### src/rtl/cache_read_responder.sv
// Cache read responder: takes a tag lookup result, fetches the hitting way's
// data from the data fetcher when needed, and returns a response with ID,
// hit/miss and error flags while keeping saturating hit/miss statistics.
module cache_read_responder #(
  parameter int unsigned NUM_WAYS      = 4,
  parameter int unsigned DATA_WIDTH    = 32,
  parameter int unsigned ID_WIDTH      = 4,
  parameter int unsigned FETCH_LATENCY = 1,
  parameter int unsigned STAT_WIDTH    = 16
) (
  input  logic                  clk,
  input  logic                  reset,
  input  logic                  lkpValid,
  output logic                  lkpReady,
  input  logic                  lkpHit,
  input  logic [NUM_WAYS-1:0]   lkpWay,
  input  logic [ID_WIDTH-1:0]   lkpId,
  output logic [NUM_WAYS-1:0]   targetWay,
  input  logic [DATA_WIDTH-1:0] dataOut,
  output logic                  rspValid,
  input  logic                  rspReady,
  output logic [DATA_WIDTH-1:0] rspData,
  output logic                  rspHit,
  output logic                  rspErr,
  output logic [ID_WIDTH-1:0]   rspId,
  output logic [STAT_WIDTH-1:0] hitCount,
  output logic [STAT_WIDTH-1:0] missCount
);

  // Fetch latency is at most 7, so three bits cover the counter.
  localparam int unsigned CNT_W = 3;

  typedef enum logic [1:0] {
    IDLE  = 2'd0,
    FETCH = 2'd1,
    RESP  = 2'd2
  } state_t;

  state_t                state_q, state_d;
  logic [CNT_W-1:0]      cnt_q, cnt_d;
  logic [NUM_WAYS-1:0]   way_q, way_d;
  logic [DATA_WIDTH-1:0] rsp_data_q, rsp_data_d;
  logic                  rsp_hit_q, rsp_hit_d;
  logic                  rsp_err_q, rsp_err_d;
  logic [ID_WIDTH-1:0]   rsp_id_q, rsp_id_d;
  logic [STAT_WIDTH-1:0] hit_cnt_q, hit_cnt_d;
  logic [STAT_WIDTH-1:0] miss_cnt_q, miss_cnt_d;

  // True when exactly one bit of the way vector is set.
  function automatic logic is_onehot(input logic [NUM_WAYS-1:0] w);
    return (w != '0) && ((w & (w - NUM_WAYS'(1))) == '0);
  endfunction

  // State and response registers with synchronous reset.
  always_ff @(posedge clk) begin
    if (reset) begin
      state_q    <= IDLE;
      cnt_q      <= '0;
      way_q      <= '0;
      rsp_data_q <= '0;
      rsp_hit_q  <= 1'b0;
      rsp_err_q  <= 1'b0;
      rsp_id_q   <= '0;
      hit_cnt_q  <= '0;
      miss_cnt_q <= '0;
    end else begin
      state_q    <= state_d;
      cnt_q      <= cnt_d;
      way_q      <= way_d;
      rsp_data_q <= rsp_data_d;
      rsp_hit_q  <= rsp_hit_d;
      rsp_err_q  <= rsp_err_d;
      rsp_id_q   <= rsp_id_d;
      hit_cnt_q  <= hit_cnt_d;
      miss_cnt_q <= miss_cnt_d;
    end
  end

  // Next-state logic; lkpWay is only looked at when lkpHit is set so an
  // undriven way vector on a miss never reaches the registers.
  always_comb begin
    state_d    = state_q;
    cnt_d      = cnt_q;
    way_d      = way_q;
    rsp_data_d = rsp_data_q;
    rsp_hit_d  = rsp_hit_q;
    rsp_err_d  = rsp_err_q;
    rsp_id_d   = rsp_id_q;
    hit_cnt_d  = hit_cnt_q;
    miss_cnt_d = miss_cnt_q;

    case (state_q)
      IDLE: begin
        if (lkpValid) begin
          rsp_id_d   = lkpId;
          rsp_data_d = '0;
          rsp_hit_d  = 1'b0;
          rsp_err_d  = 1'b0;
          way_d      = '0;
          cnt_d      = '0;
          if (!lkpHit) begin
            state_d = RESP;
            if (miss_cnt_q != '1) miss_cnt_d = miss_cnt_q + STAT_WIDTH'(1);
          end else if (is_onehot(lkpWay)) begin
            way_d   = lkpWay;
            state_d = FETCH;
          end else begin
            rsp_err_d = 1'b1;
            state_d   = RESP;
          end
        end
      end
      FETCH: begin
        cnt_d = cnt_q + CNT_W'(1);
        if (cnt_q == CNT_W'(FETCH_LATENCY)) begin
          rsp_data_d = dataOut;
          rsp_hit_d  = 1'b1;
          if (hit_cnt_q != '1) hit_cnt_d = hit_cnt_q + STAT_WIDTH'(1);
          state_d = RESP;
        end
      end
      RESP: begin
        if (rspReady) state_d = IDLE;
      end
      default: state_d = IDLE;
    endcase
  end

  // Handshake and way select decoded from the state register.
  assign lkpReady  = (state_q == IDLE) && !reset;
  assign targetWay = (state_q == FETCH) ? way_q : '0;
  assign rspValid  = (state_q == RESP);
  assign rspData   = rsp_data_q;
  assign rspHit    = rsp_hit_q;
  assign rspErr    = rsp_err_q;
  assign rspId     = rsp_id_q;
  assign hitCount  = hit_cnt_q;
  assign missCount = miss_cnt_q;

endmodule
### config.mk
export PLATFORM = ihp-sg13g2
export DESIGN_NAME = cache_read_responder
export DESIGN_NICKNAME = d
export VERILOG_FILES = /design/src/rtl/cache_read_responder.sv
export SDC_FILE = /design/constraint.sdc
export NUM_CORES = 1
export LEC_CHECK = 0
export ABC_CLOCK_PERIOD_IN_PS = 3100
export BUFFER_PORTS_ARGS = -buffer_cell sg13g2_buf_2
export CAP_MARGIN = 20
export CORE_UTILIZATION = 45
export CTS_CLUSTER_DIAMETER = 100
export CTS_CLUSTER_SIZE = 4
export DETAILED_ROUTE_END_ITERATION = 16
export PLACE_DENSITY_LB_ADDON = 0.1
export SETUP_SLACK_MARGIN = 0.1
export SLEW_MARGIN = 20
export SYNTH_ARGS = -nofsm -noshare
export SYNTH_HDL_FRONTEND = slang
export SYNTH_SLANG_ARGS = --single-unit
### constraint.sdc
create_clock -name clk -period 3.1 [get_ports clk]
set_input_delay 0.62 -clock clk [delete_from_list [all_inputs] [get_ports clk]]
set_output_delay 0.62 -clock clk [all_outputs]
set_load 0.1 [all_outputs]
==> results of run 1 <==
-- flip-flops by register name (all words and copies together), names as in the netlist --
| name | cells |
|---|---|
| state_q | 2 |
| rspData | 32 |
| way_q | 4 |
| rspHit | 1 |
| missCount | 16 |
| rspErr | 1 |
| rspId | 4 |
| hitCount | 16 |
| cnt_q | 3 |
-- power by group --
| part | internal [mW] | switching, mW |
|---|---|---|
| logic | 0.0346 | 0.0876 |
| registers | 1.39 | 0.00569 |
| clock network | 0.390 | 0.263 |
-- worst max-delay path: cells and delay by family (launching register included) --
family	cells	cell delay, ps
and+or+nand+nor	2	390
DFF	1	270
buffers and inverters	1	220
-- layer usage --
metal   vias to the layer above  GRT usage, %  share of wire (%)
Metal1                     1990             -                  -
Metal2                     1628          20.4                 54
Metal3                       78          12.4                 44
Metal4                        0        0.0346                2.1
Metal5                        -             0                  0
-- cell type report --
type | count | share of cell area, %
repair buffers | 151 | 14.1
inverters | 20 | 1.17
clock inverters | 1 | 0.0585
multi-input cells | 319 | 32.7
clock buffers | 17 | 4.21
tie cells | 79 | 6.16
flip-flops and latches | 79 | 41.6
-- through the flow --
stage	instances	setup slack [ps]	hold slack (ps)
final	666	1260	298
after global routing	666	1160	320
after floorplan	523	843	272
after global placement	648	1220	282
after detailed placement	648	1130	293
after CTS	666	1250	302
-- cells in the final DEF, fill, tap and decap left out --
| master | instances |
|---|---|
| and2_1 | 7 |
| or3_2 | 1 |
| or2_2 | 1 |
| or3_1 | 1 |
| tiehi | 79 |
| a22oi_1 | 4 |
| nor3_2 | 1 |
| nor2_2 | 1 |
| xor2_1 | 1 |
| a221oi_1 | 5 |
| nor2b_2 | 1 |
| and4_1 | 6 |
| dfrbpq_1 | 79 |
| buf_8 | 16 |
| o21ai_1 | 13 |
| nand2_1 | 51 |
| buf_1 | 31 |
| a21o_1 | 1 |
| nor4_1 | 10 |
| nand3_1 | 44 |
| buf_4 | 1 |
| nand3b_1 | 2 |
| nor2b_1 | 18 |
| nand2b_1 | 4 |
| or4_1 | 1 |
| buf_2 | 120 |
| nand4_1 | 13 |
| or2_1 | 1 |
| mux2_1 | 13 |
| nor2_1 | 35 |
| a21oi_1 | 58 |
| nor4_2 | 2 |
| inv_1 | 21 |
| nor3_1 | 21 |
| and3_1 | 3 |
-- cell families (layout without fill, tap and decap cells) --
kind of cell,count (synthesis),after routing,share of synthesized area [%]
and+or+nand+nor,224,224,27.9
AOI/OAI and AO/OA,81,81,10.7
DFF,79,79,53.4
buffers and inverters,46,189,4.46
muxes,13,13,3.25
other,1,79,0.100
xor gates and xnor gates,1,1,0.200
-- worst paths after layout --
path	from	endpoint	slack, ps	depth (start not counted)
worst max register to register	state_q[0]	rspData[7]	1510	6
worst min-delay path	way_q[1]	way_q[1]	300	2
worst min register to register	way_q[1]	way_q[1]	300	2
worst max-delay path	state_q[0]	targetWay[3]	1260	3
==> flow_summary.yaml, run 1 <==
cells_and_area:
  fin_util_pct: 59.1
  diodes: 0
  multi_input_area_sq_um: 3050
  area_growth_pct: 28.5
  drive_gt1_share_pct: 21.6
  nets: 712
  n_fill_cell: 900
  ff_latch_area_sq_um: 3870
  design_area_sq_um: 9310
critical_path:
  worst_path_max_delay_cell: "dfrbpq_1"
  crit_required_ps: 2480
  crit_type: "flip-flop to output port"
  cp_cell_sequence: "nor2b_2 -> and2_1 -> buf_2"
  cp.arrival_ps: 1220
  critical_path.max_fanout: 8
  end_kind: "output port"
  slowest_delay_ps: 270
  start_kind: "flip-flop"
placed_design:
  place_hpwl_um: 12100
  io_buffers: 120
  place_area_sq_um: 8910
  globalplace.congestion: 0.546
synthesis:
  ys_seq_elements: 79
  avgSynthCellArea_sq_um: 16.3
  ys_top_cells_by_count: "79 x dfrbpq_1, 58 x a21oi_1, 51 x nand2_1, 44 x nand3_1, 35 x nor2_1"
  synth.most_common_cell: "dfrbpq_1"
  synth_area_leaders: "dfrbpq_1 53%, a21oi_1 7.3%, nand3_1 5.5%, nand2_1 5.1%, nor2_1 3.5%"
  yosysSeqAreaShare_pct: 53.4
  ys.flop_type: "dfrbpq_1"
  synth_top_area_cell: "dfrbpq_1"
  yosysTopAreaCellShare_pct: 53.4
  netlist_instances: 445
  ys_types: 35
  syn-cell-area_sq_um: 7250
  yosysWarnings: 1
sta:
  max-slew-margin-rel_pct: 83.6
  tns_ps: 0
  setup_violations: 0
  fanout_violations: 1
  grt_setup_unrepaired: "no"
  timing.final.max_slew_violations: 0
  finClkSkew_ps: 4.92
  min_period_over_period_pct: 59.4
  period_needed_ps: 1840
  worstMarginPinSlew_ps: 411
  timing.fmax_mhz: 543
  finalHoldViolCount: 0
cts:
  cts_sinks: 79
  clk_path_buf_depth: 2
  path_clk_slew_ps: 30
  cts_made_buffers: 17
  cts_setup_buffers: 0
  cts.htree.levels: 4
  cts_root_buf: "buf_4"
  cts_tree: "built"
  clk_latency_ps: 340
  hold_buffers: 0
  ctsResizeCount: 0
flow_run:
  drv_cap: 0
global_routing:
  overflow: 0
  antenna_found_initial: 0
  grt_max_degree: 17
  grt_pass1_vias: 3744
  grt_pass1_wl_um: 24100
  grt.total_usage_pct: 8.00
detailed_routing:
  postRouteAntennaNets: 0
  drt_iter0_drc: 152
  dr_wl_metal4_um: 316
  wl_per_cell_um: 22.8
  dr.pass1.iters: 4
  viasPerCell: 5.55
  drc: 0
  vias: 3696
  wl_metal3_um: 6670
  metal2_length_um: 8180
  wl_um: 15200
pwr:
  power.leakage_nw: 435
  total_power_mw: 2.17
  ir_drop_mv: 3.40
  p_per_area_nw_per_um2: 233
die:
  dieArea_sq_um: 26200
  initial_core_util_pct: 46.0
  rows: 33
  io_pins: 121
  dieWidth_um: 162
  core_area_sq_um: 15700
  die_h_um: 162
  taps: 0
outcome:
  violations: "max-fanout violations"
  status: "finished with violations"
min_path:
  hp-class: "flip-flop to flip-flop"
No activity file was read; power rests on OpenSTA's default activity.
==> run 2, diff against run 1 <==
--- a/config.mk
+++ b/config.mk
@@ -5,7 +5,7 @@
 export SDC_FILE = /design/constraint.sdc
 export NUM_CORES = 1
 export LEC_CHECK = 0
-export ABC_CLOCK_PERIOD_IN_PS = 3100
+export ABC_CLOCK_PERIOD_IN_PS = 1600
 export BUFFER_PORTS_ARGS = -buffer_cell sg13g2_buf_2
 export CAP_MARGIN = 20
 export CORE_UTILIZATION = 45
==> constraint.sdc (replaced) <==
create_clock -name clk -period 1.6 [get_ports clk]
set_input_delay 0.32 -clock clk [delete_from_list [all_inputs] [get_ports clk]]
set_output_delay 0.32 -clock clk [all_outputs]
set_load 0.1 [all_outputs]
==> flow_summary.yaml, run 2 (synthesis gave the netlist of run 1 again) <==
sta:
  fanout_violations: 1
  period_needed_ps: 1400
  timing.final.max_slew_violations: 0
  timing.fmax_mhz: 715
  fin_ws_ps: 201
  worstMarginPinSlew_ps: 403
  finalHoldViolCount: 0
  grt_setup_unrepaired: "no"
  tns_ps: 0
  max-slew-margin-rel_pct: 83.9
  min_period_over_period_pct: 87.4
  finClkSkew_ps: 4.72
  setup_violations: 0
detailed_routing:
  metal2_length_um: 8150
  drc: 0
  vias: 3643
  dr.pass1.iters: 7
  wl_metal3_um: 6620
  postRouteAntennaNets: 0
  wl_um: 14900
  wl_per_cell_um: 21.7
  dr_wl_metal4_um: 166
  viasPerCell: 5.28
  drt_iter0_drc: 190
cts:
  clk_path_buf_depth: 2
  clk_latency_ps: 330
  cts_sinks: 79
  cts.htree.levels: 4
  cts_root_buf: "buf_4"
  cts_tree: "built"
  hold_buffers: 0
  path_clk_slew_ps: 40
  cts_made_buffers: 17
die:
  dieArea_sq_um: 26200
  core_area_sq_um: 15700
  taps: 0
  io_pins: 121
  initial_core_util_pct: 46.0
  die_h_um: 162
  dieWidth_um: 162
  rows: 33
cells_and_area:
  drive_gt1_share_pct: 22.8
  area_growth_pct: 31.4
  n_fill_cell: 872
  diodes: 0
  nets: 722
  final_cell_mix: "129 x buf_2, 79 x tiehi, 77 x dfrbpq_1, 58 x a21oi_1, 51 x nand2_1"
  largest_reg_flops: 32
  final_common_cell: "buf_2"
critical_path:
  critical_path.max_fanout: 8
  cp.arrival_ps: 1080
  crit_required_ps: 1280
  crit_type: "flip-flop to output port"
  start_kind: "flip-flop"
  end_kind: "output port"
placed_design:
  pre_cts_slack_ps: 138
  io_buffers: 120
  globalplace.congestion: 0.544
  place_hpwl_um: 11800
outcome:
  violations: "max-fanout violations"
  status: "finished with violations"
flow_run:
  drv_cap: 0
global_routing:
  overflow: 0
  grt_pass1_wl_um: 23400
  grt.total_usage_pct: 7.78
  antenna_found_initial: 0
  grt_max_degree: 17
  grt_pass1_vias: 3826
pwr:
  power.leakage_nw: 429
  ir_drop_mv: 10.3
  p_per_area_nw_per_um2: 456
min_path:
  hp-class: "input pin to flip-flop"
==> run 2: critical path, stage by stage (launching register included) <==
cell      delay, ps
dfrbpq_2        230
nor2b_2         170
and2_1          120
buf_2           220
==> run 2: area by class of cell <==
cell class | count | area, sq um | share of cell area [%]
Sequential cell | 79 | 3870 | 40.7
Multi-Input combinational cell | 319 | 3050 | 32.0
Timing Repair Buffer | 161 | 1420 | 14.9
Tie cell | 79 | 573 | 6.02
Clock buffer | 31 | 494 | 5.18
Inverter | 20 | 109 | 1.14
Clock inverter | 1 | 5.44 | 0.0572
==> run 2: worst paths after layout <==
| kind | from | to | slack (ps) | cells after the start |
|---|---|---|---|---|
| setup / recovery | state_q[0] | targetWay[2] | 200 | 3 |
| setup reg to reg | state_q[0] | hitCount[5] | 250 | 7 |
| hold reg to reg | rspId[3] | rspId[3] | 300 | 2 |
| hold / removal | dataOut[5] | rspData[5] | 150 | 3 |
==> run 2: report_power, final <==
part / switching, mW / internal [mW]
Sequential: 0.0104 / 2.69
Clock: 0.544 / 0.853
Combinational: 0.169 / 0.0730
==> run 2: what timing repair did <==
| item | CTS | global route |
|---|---|---|
| gates resized for setup | 0 | 2 |
| setup buffers | 1 | 0 |
| setup endpoints to repair | 4 | 10 |
==> run 2: per-layer routing <==
metal | track usage (%) | part of all wire (%)
Metal2 | 19.6 | 55
Metal4 | 0 | 1.1
Metal3 | 12.3 | 44
Metal5 | 0 | 0.060
==> run 2: per-stage QoR <==
step	power [mW]	hold WS [ps]	cells	area (sq um)	utilization, %
2_1_floorplan	2.88	272	523	7820	-
3_3_place_gp	2.97	282	657	9010	57.2
3_5_place_dp	2.97	291	657	9010	57.2
4_1_cts	4.38	140	690	9520	60.5
5_1_grt	4.50	127	690	9520	60.5
6_report	4.34	153	690	9520	60.5
==> run 3, diff against run 2 <==
--- a/config.mk
+++ b/config.mk
@@ -6,12 +6,14 @@
 export NUM_CORES = 1
 export LEC_CHECK = 0
 export ABC_CLOCK_PERIOD_IN_PS = 1600
-export BUFFER_PORTS_ARGS = -buffer_cell sg13g2_buf_2
 export CAP_MARGIN = 20
-export CORE_UTILIZATION = 45
+export CELL_PAD_IN_SITES_DETAIL_PLACEMENT = 1
+export CELL_PAD_IN_SITES_GLOBAL_PLACEMENT = 2
+export CORE_UTILIZATION = 36
 export CTS_CLUSTER_DIAMETER = 100
 export CTS_CLUSTER_SIZE = 4
 export DETAILED_ROUTE_END_ITERATION = 16
+export DONT_BUFFER_PORTS = 1
 export PLACE_DENSITY_LB_ADDON = 0.1
 export SETUP_SLACK_MARGIN = 0.1
 export SLEW_MARGIN = 20
==> flow_summary.yaml, run 3 (synthesis gave the netlist of run 1 again) <==
outcome:
  status: "finished with violations"
  violations: "max-fanout violations"
sta:
  min_period_over_period_pct: 87.1
  timing.final.max_slew_violations: 0
  worstMarginPinSlew_ps: 485
  period_needed_ps: 1390
  tns_ps: 0
  timing.fmax_mhz: 717
  fanout_violations: 1
  finalHoldViolCount: 0
  finClkSkew_ps: 12.5
  grt_setup_unrepaired: "no"
  max-slew-margin-rel_pct: 80.7
  setup_violations: 0
detailed_routing:
  vias: 3402
  drc: 0
  wl_per_cell_um: 27.2
  wl_um: 16200
  postRouteAntennaNets: 0
  dr.pass1.iters: 4
  drt_iter0_drc: 145
  viasPerCell: 5.70
die:
  dieWidth_um: 177
  io_pins: 121
  dieArea_sq_um: 31300
  taps: 0
  initial_core_util_pct: 36.6
  rows: 37
  die_h_um: 177
  core_area_sq_um: 19800
critical_path:
  end_kind: "output port"
  reg2reg_from: "state_q[1]"
  critical_path.max_fanout: 8
  r2r_slack_ps: 250
  ff2ff_path_depth: 4
  start_kind: "flip-flop"
  worst_path_max_delay_cell: "dfrbpq_2"
  crit_type: "flip-flop to output port"
  cp.arrival_ps: 1070
  r2r_end: "missCount[8]"
  crit_required_ps: 1280
  cp_cell_sequence: "nor2b_2 -> buf_2 -> and2_1 -> buf_4"
  slowest_delay_ps: 230
cells_and_area:
  drive_gt1_share_pct: 6.20
  largest_reg_flops: 32
  area_growth_pct: 24.4
  nets: 629
  diodes: 0
  final_cell_mix: "79 x tiehi, 77 x dfrbpq_1, 72 x buf_1, 58 x a21oi_1, 51 x nand2_1"
  final_common_cell: "tiehi"
min_path:
  hp-class: "input pin to flip-flop"
  hold_depth: 1
  min_to: "hitCount[15]"
  min_from: "reset"
cts:
  path_clk_slew_ps: 30
  cts_made_buffers: 17
  cts_sinks: 79
  clk_latency_ps: 300
  cts_root_buf: "buf_8"
  cts.htree.levels: 4
  cts_tree: "built"
  hold_buffers: 0
  clk_path_buf_depth: 2
pwr:
  p_per_area_nw_per_um2: 572
  ir_drop_mv: 8.03
  power.leakage_nw: 661
  total_power_mw: 5.15
placed_design:
  io_buffers: 0
  globalplace.congestion: 0.537
  place_hpwl_um: 12500
global_routing:
  grt_pass1_wl_um: 25500
  grt.total_usage_pct: 7.22
  grt_pass1_vias: 3714
  overflow: 0
  antenna_found_initial: 0
  grt_max_degree: 89
flow_run:
  drv_cap: 0
## run 3: layout make-up
cell class | instances | area [sq um]
tie cells | 79 | 573
fillers | 1394 | 10800
multi-input cells | 319 | 3050
inverters | 20 | 109
flip-flops and latches | 79 | 3870
repair buffers | 68 | 553
clock inverters | 1 | 5.44
clock buffers | 31 | 851
## run 3: worst max-delay path by stage
| stage | slack [ps] | endpoint | startpoint | depth (start not counted) |
|---|---|---|---|---|
| after floorplan | 100 | missCount[6] | missCount[3] | 4 |
| after global placement | 200 | missCount[8] | lkpValid | 4 |
| after detailed placement | 150 | missCount[8] | lkpValid | 4 |
| after CTS | 100 | targetWay[3] | state_q[0] | 4 |
| after global routing | 90 | missCount[8] | state_q[1] | 4 |
| final | 210 | targetWay[3] | state_q[0] | 4 |
## run 3: report_power, final
group          internal [mW]  total, mW  switching [mW]
Clock                   1.59       2.28           0.684
Combinational         0.0336      0.139           0.106
Sequential              2.69       2.74          0.0411
## run 3: timing repair
item,in CTS,in global routing
endpoints found under the setup margin,4,7
gates resized for setup,5,2
pin swaps,0,1
setup buffers,0,2
endpoints found under the hold margin,0,0
## run 3: routing by layer
layer	wire length [um]	global-route usage [%]
Metal4	77	0
Metal2	8770	18.0
Metal5	0	0
Metal3	7370	11.6
## run 3: per-stage QoR
step	hold WS (ps)	instance area [sq um]	worst slack, ps	utilization (%)	cells
floorplan	272	7820	100	-	523
global placement	283	8120	195	41.0	563
detailed placement	288	8120	153	41.0	563
CTS	111	9000	104	45.4	595
global route	72.6	9020	92.2	45.5	597
finish	84.8	9020	206	45.5	597
## run 3: critical path: cells and delay by family, from the launching register on
kind	cells	cell delay, ps
flops	1	230
simple gates	2	250
buf+inv	2	300
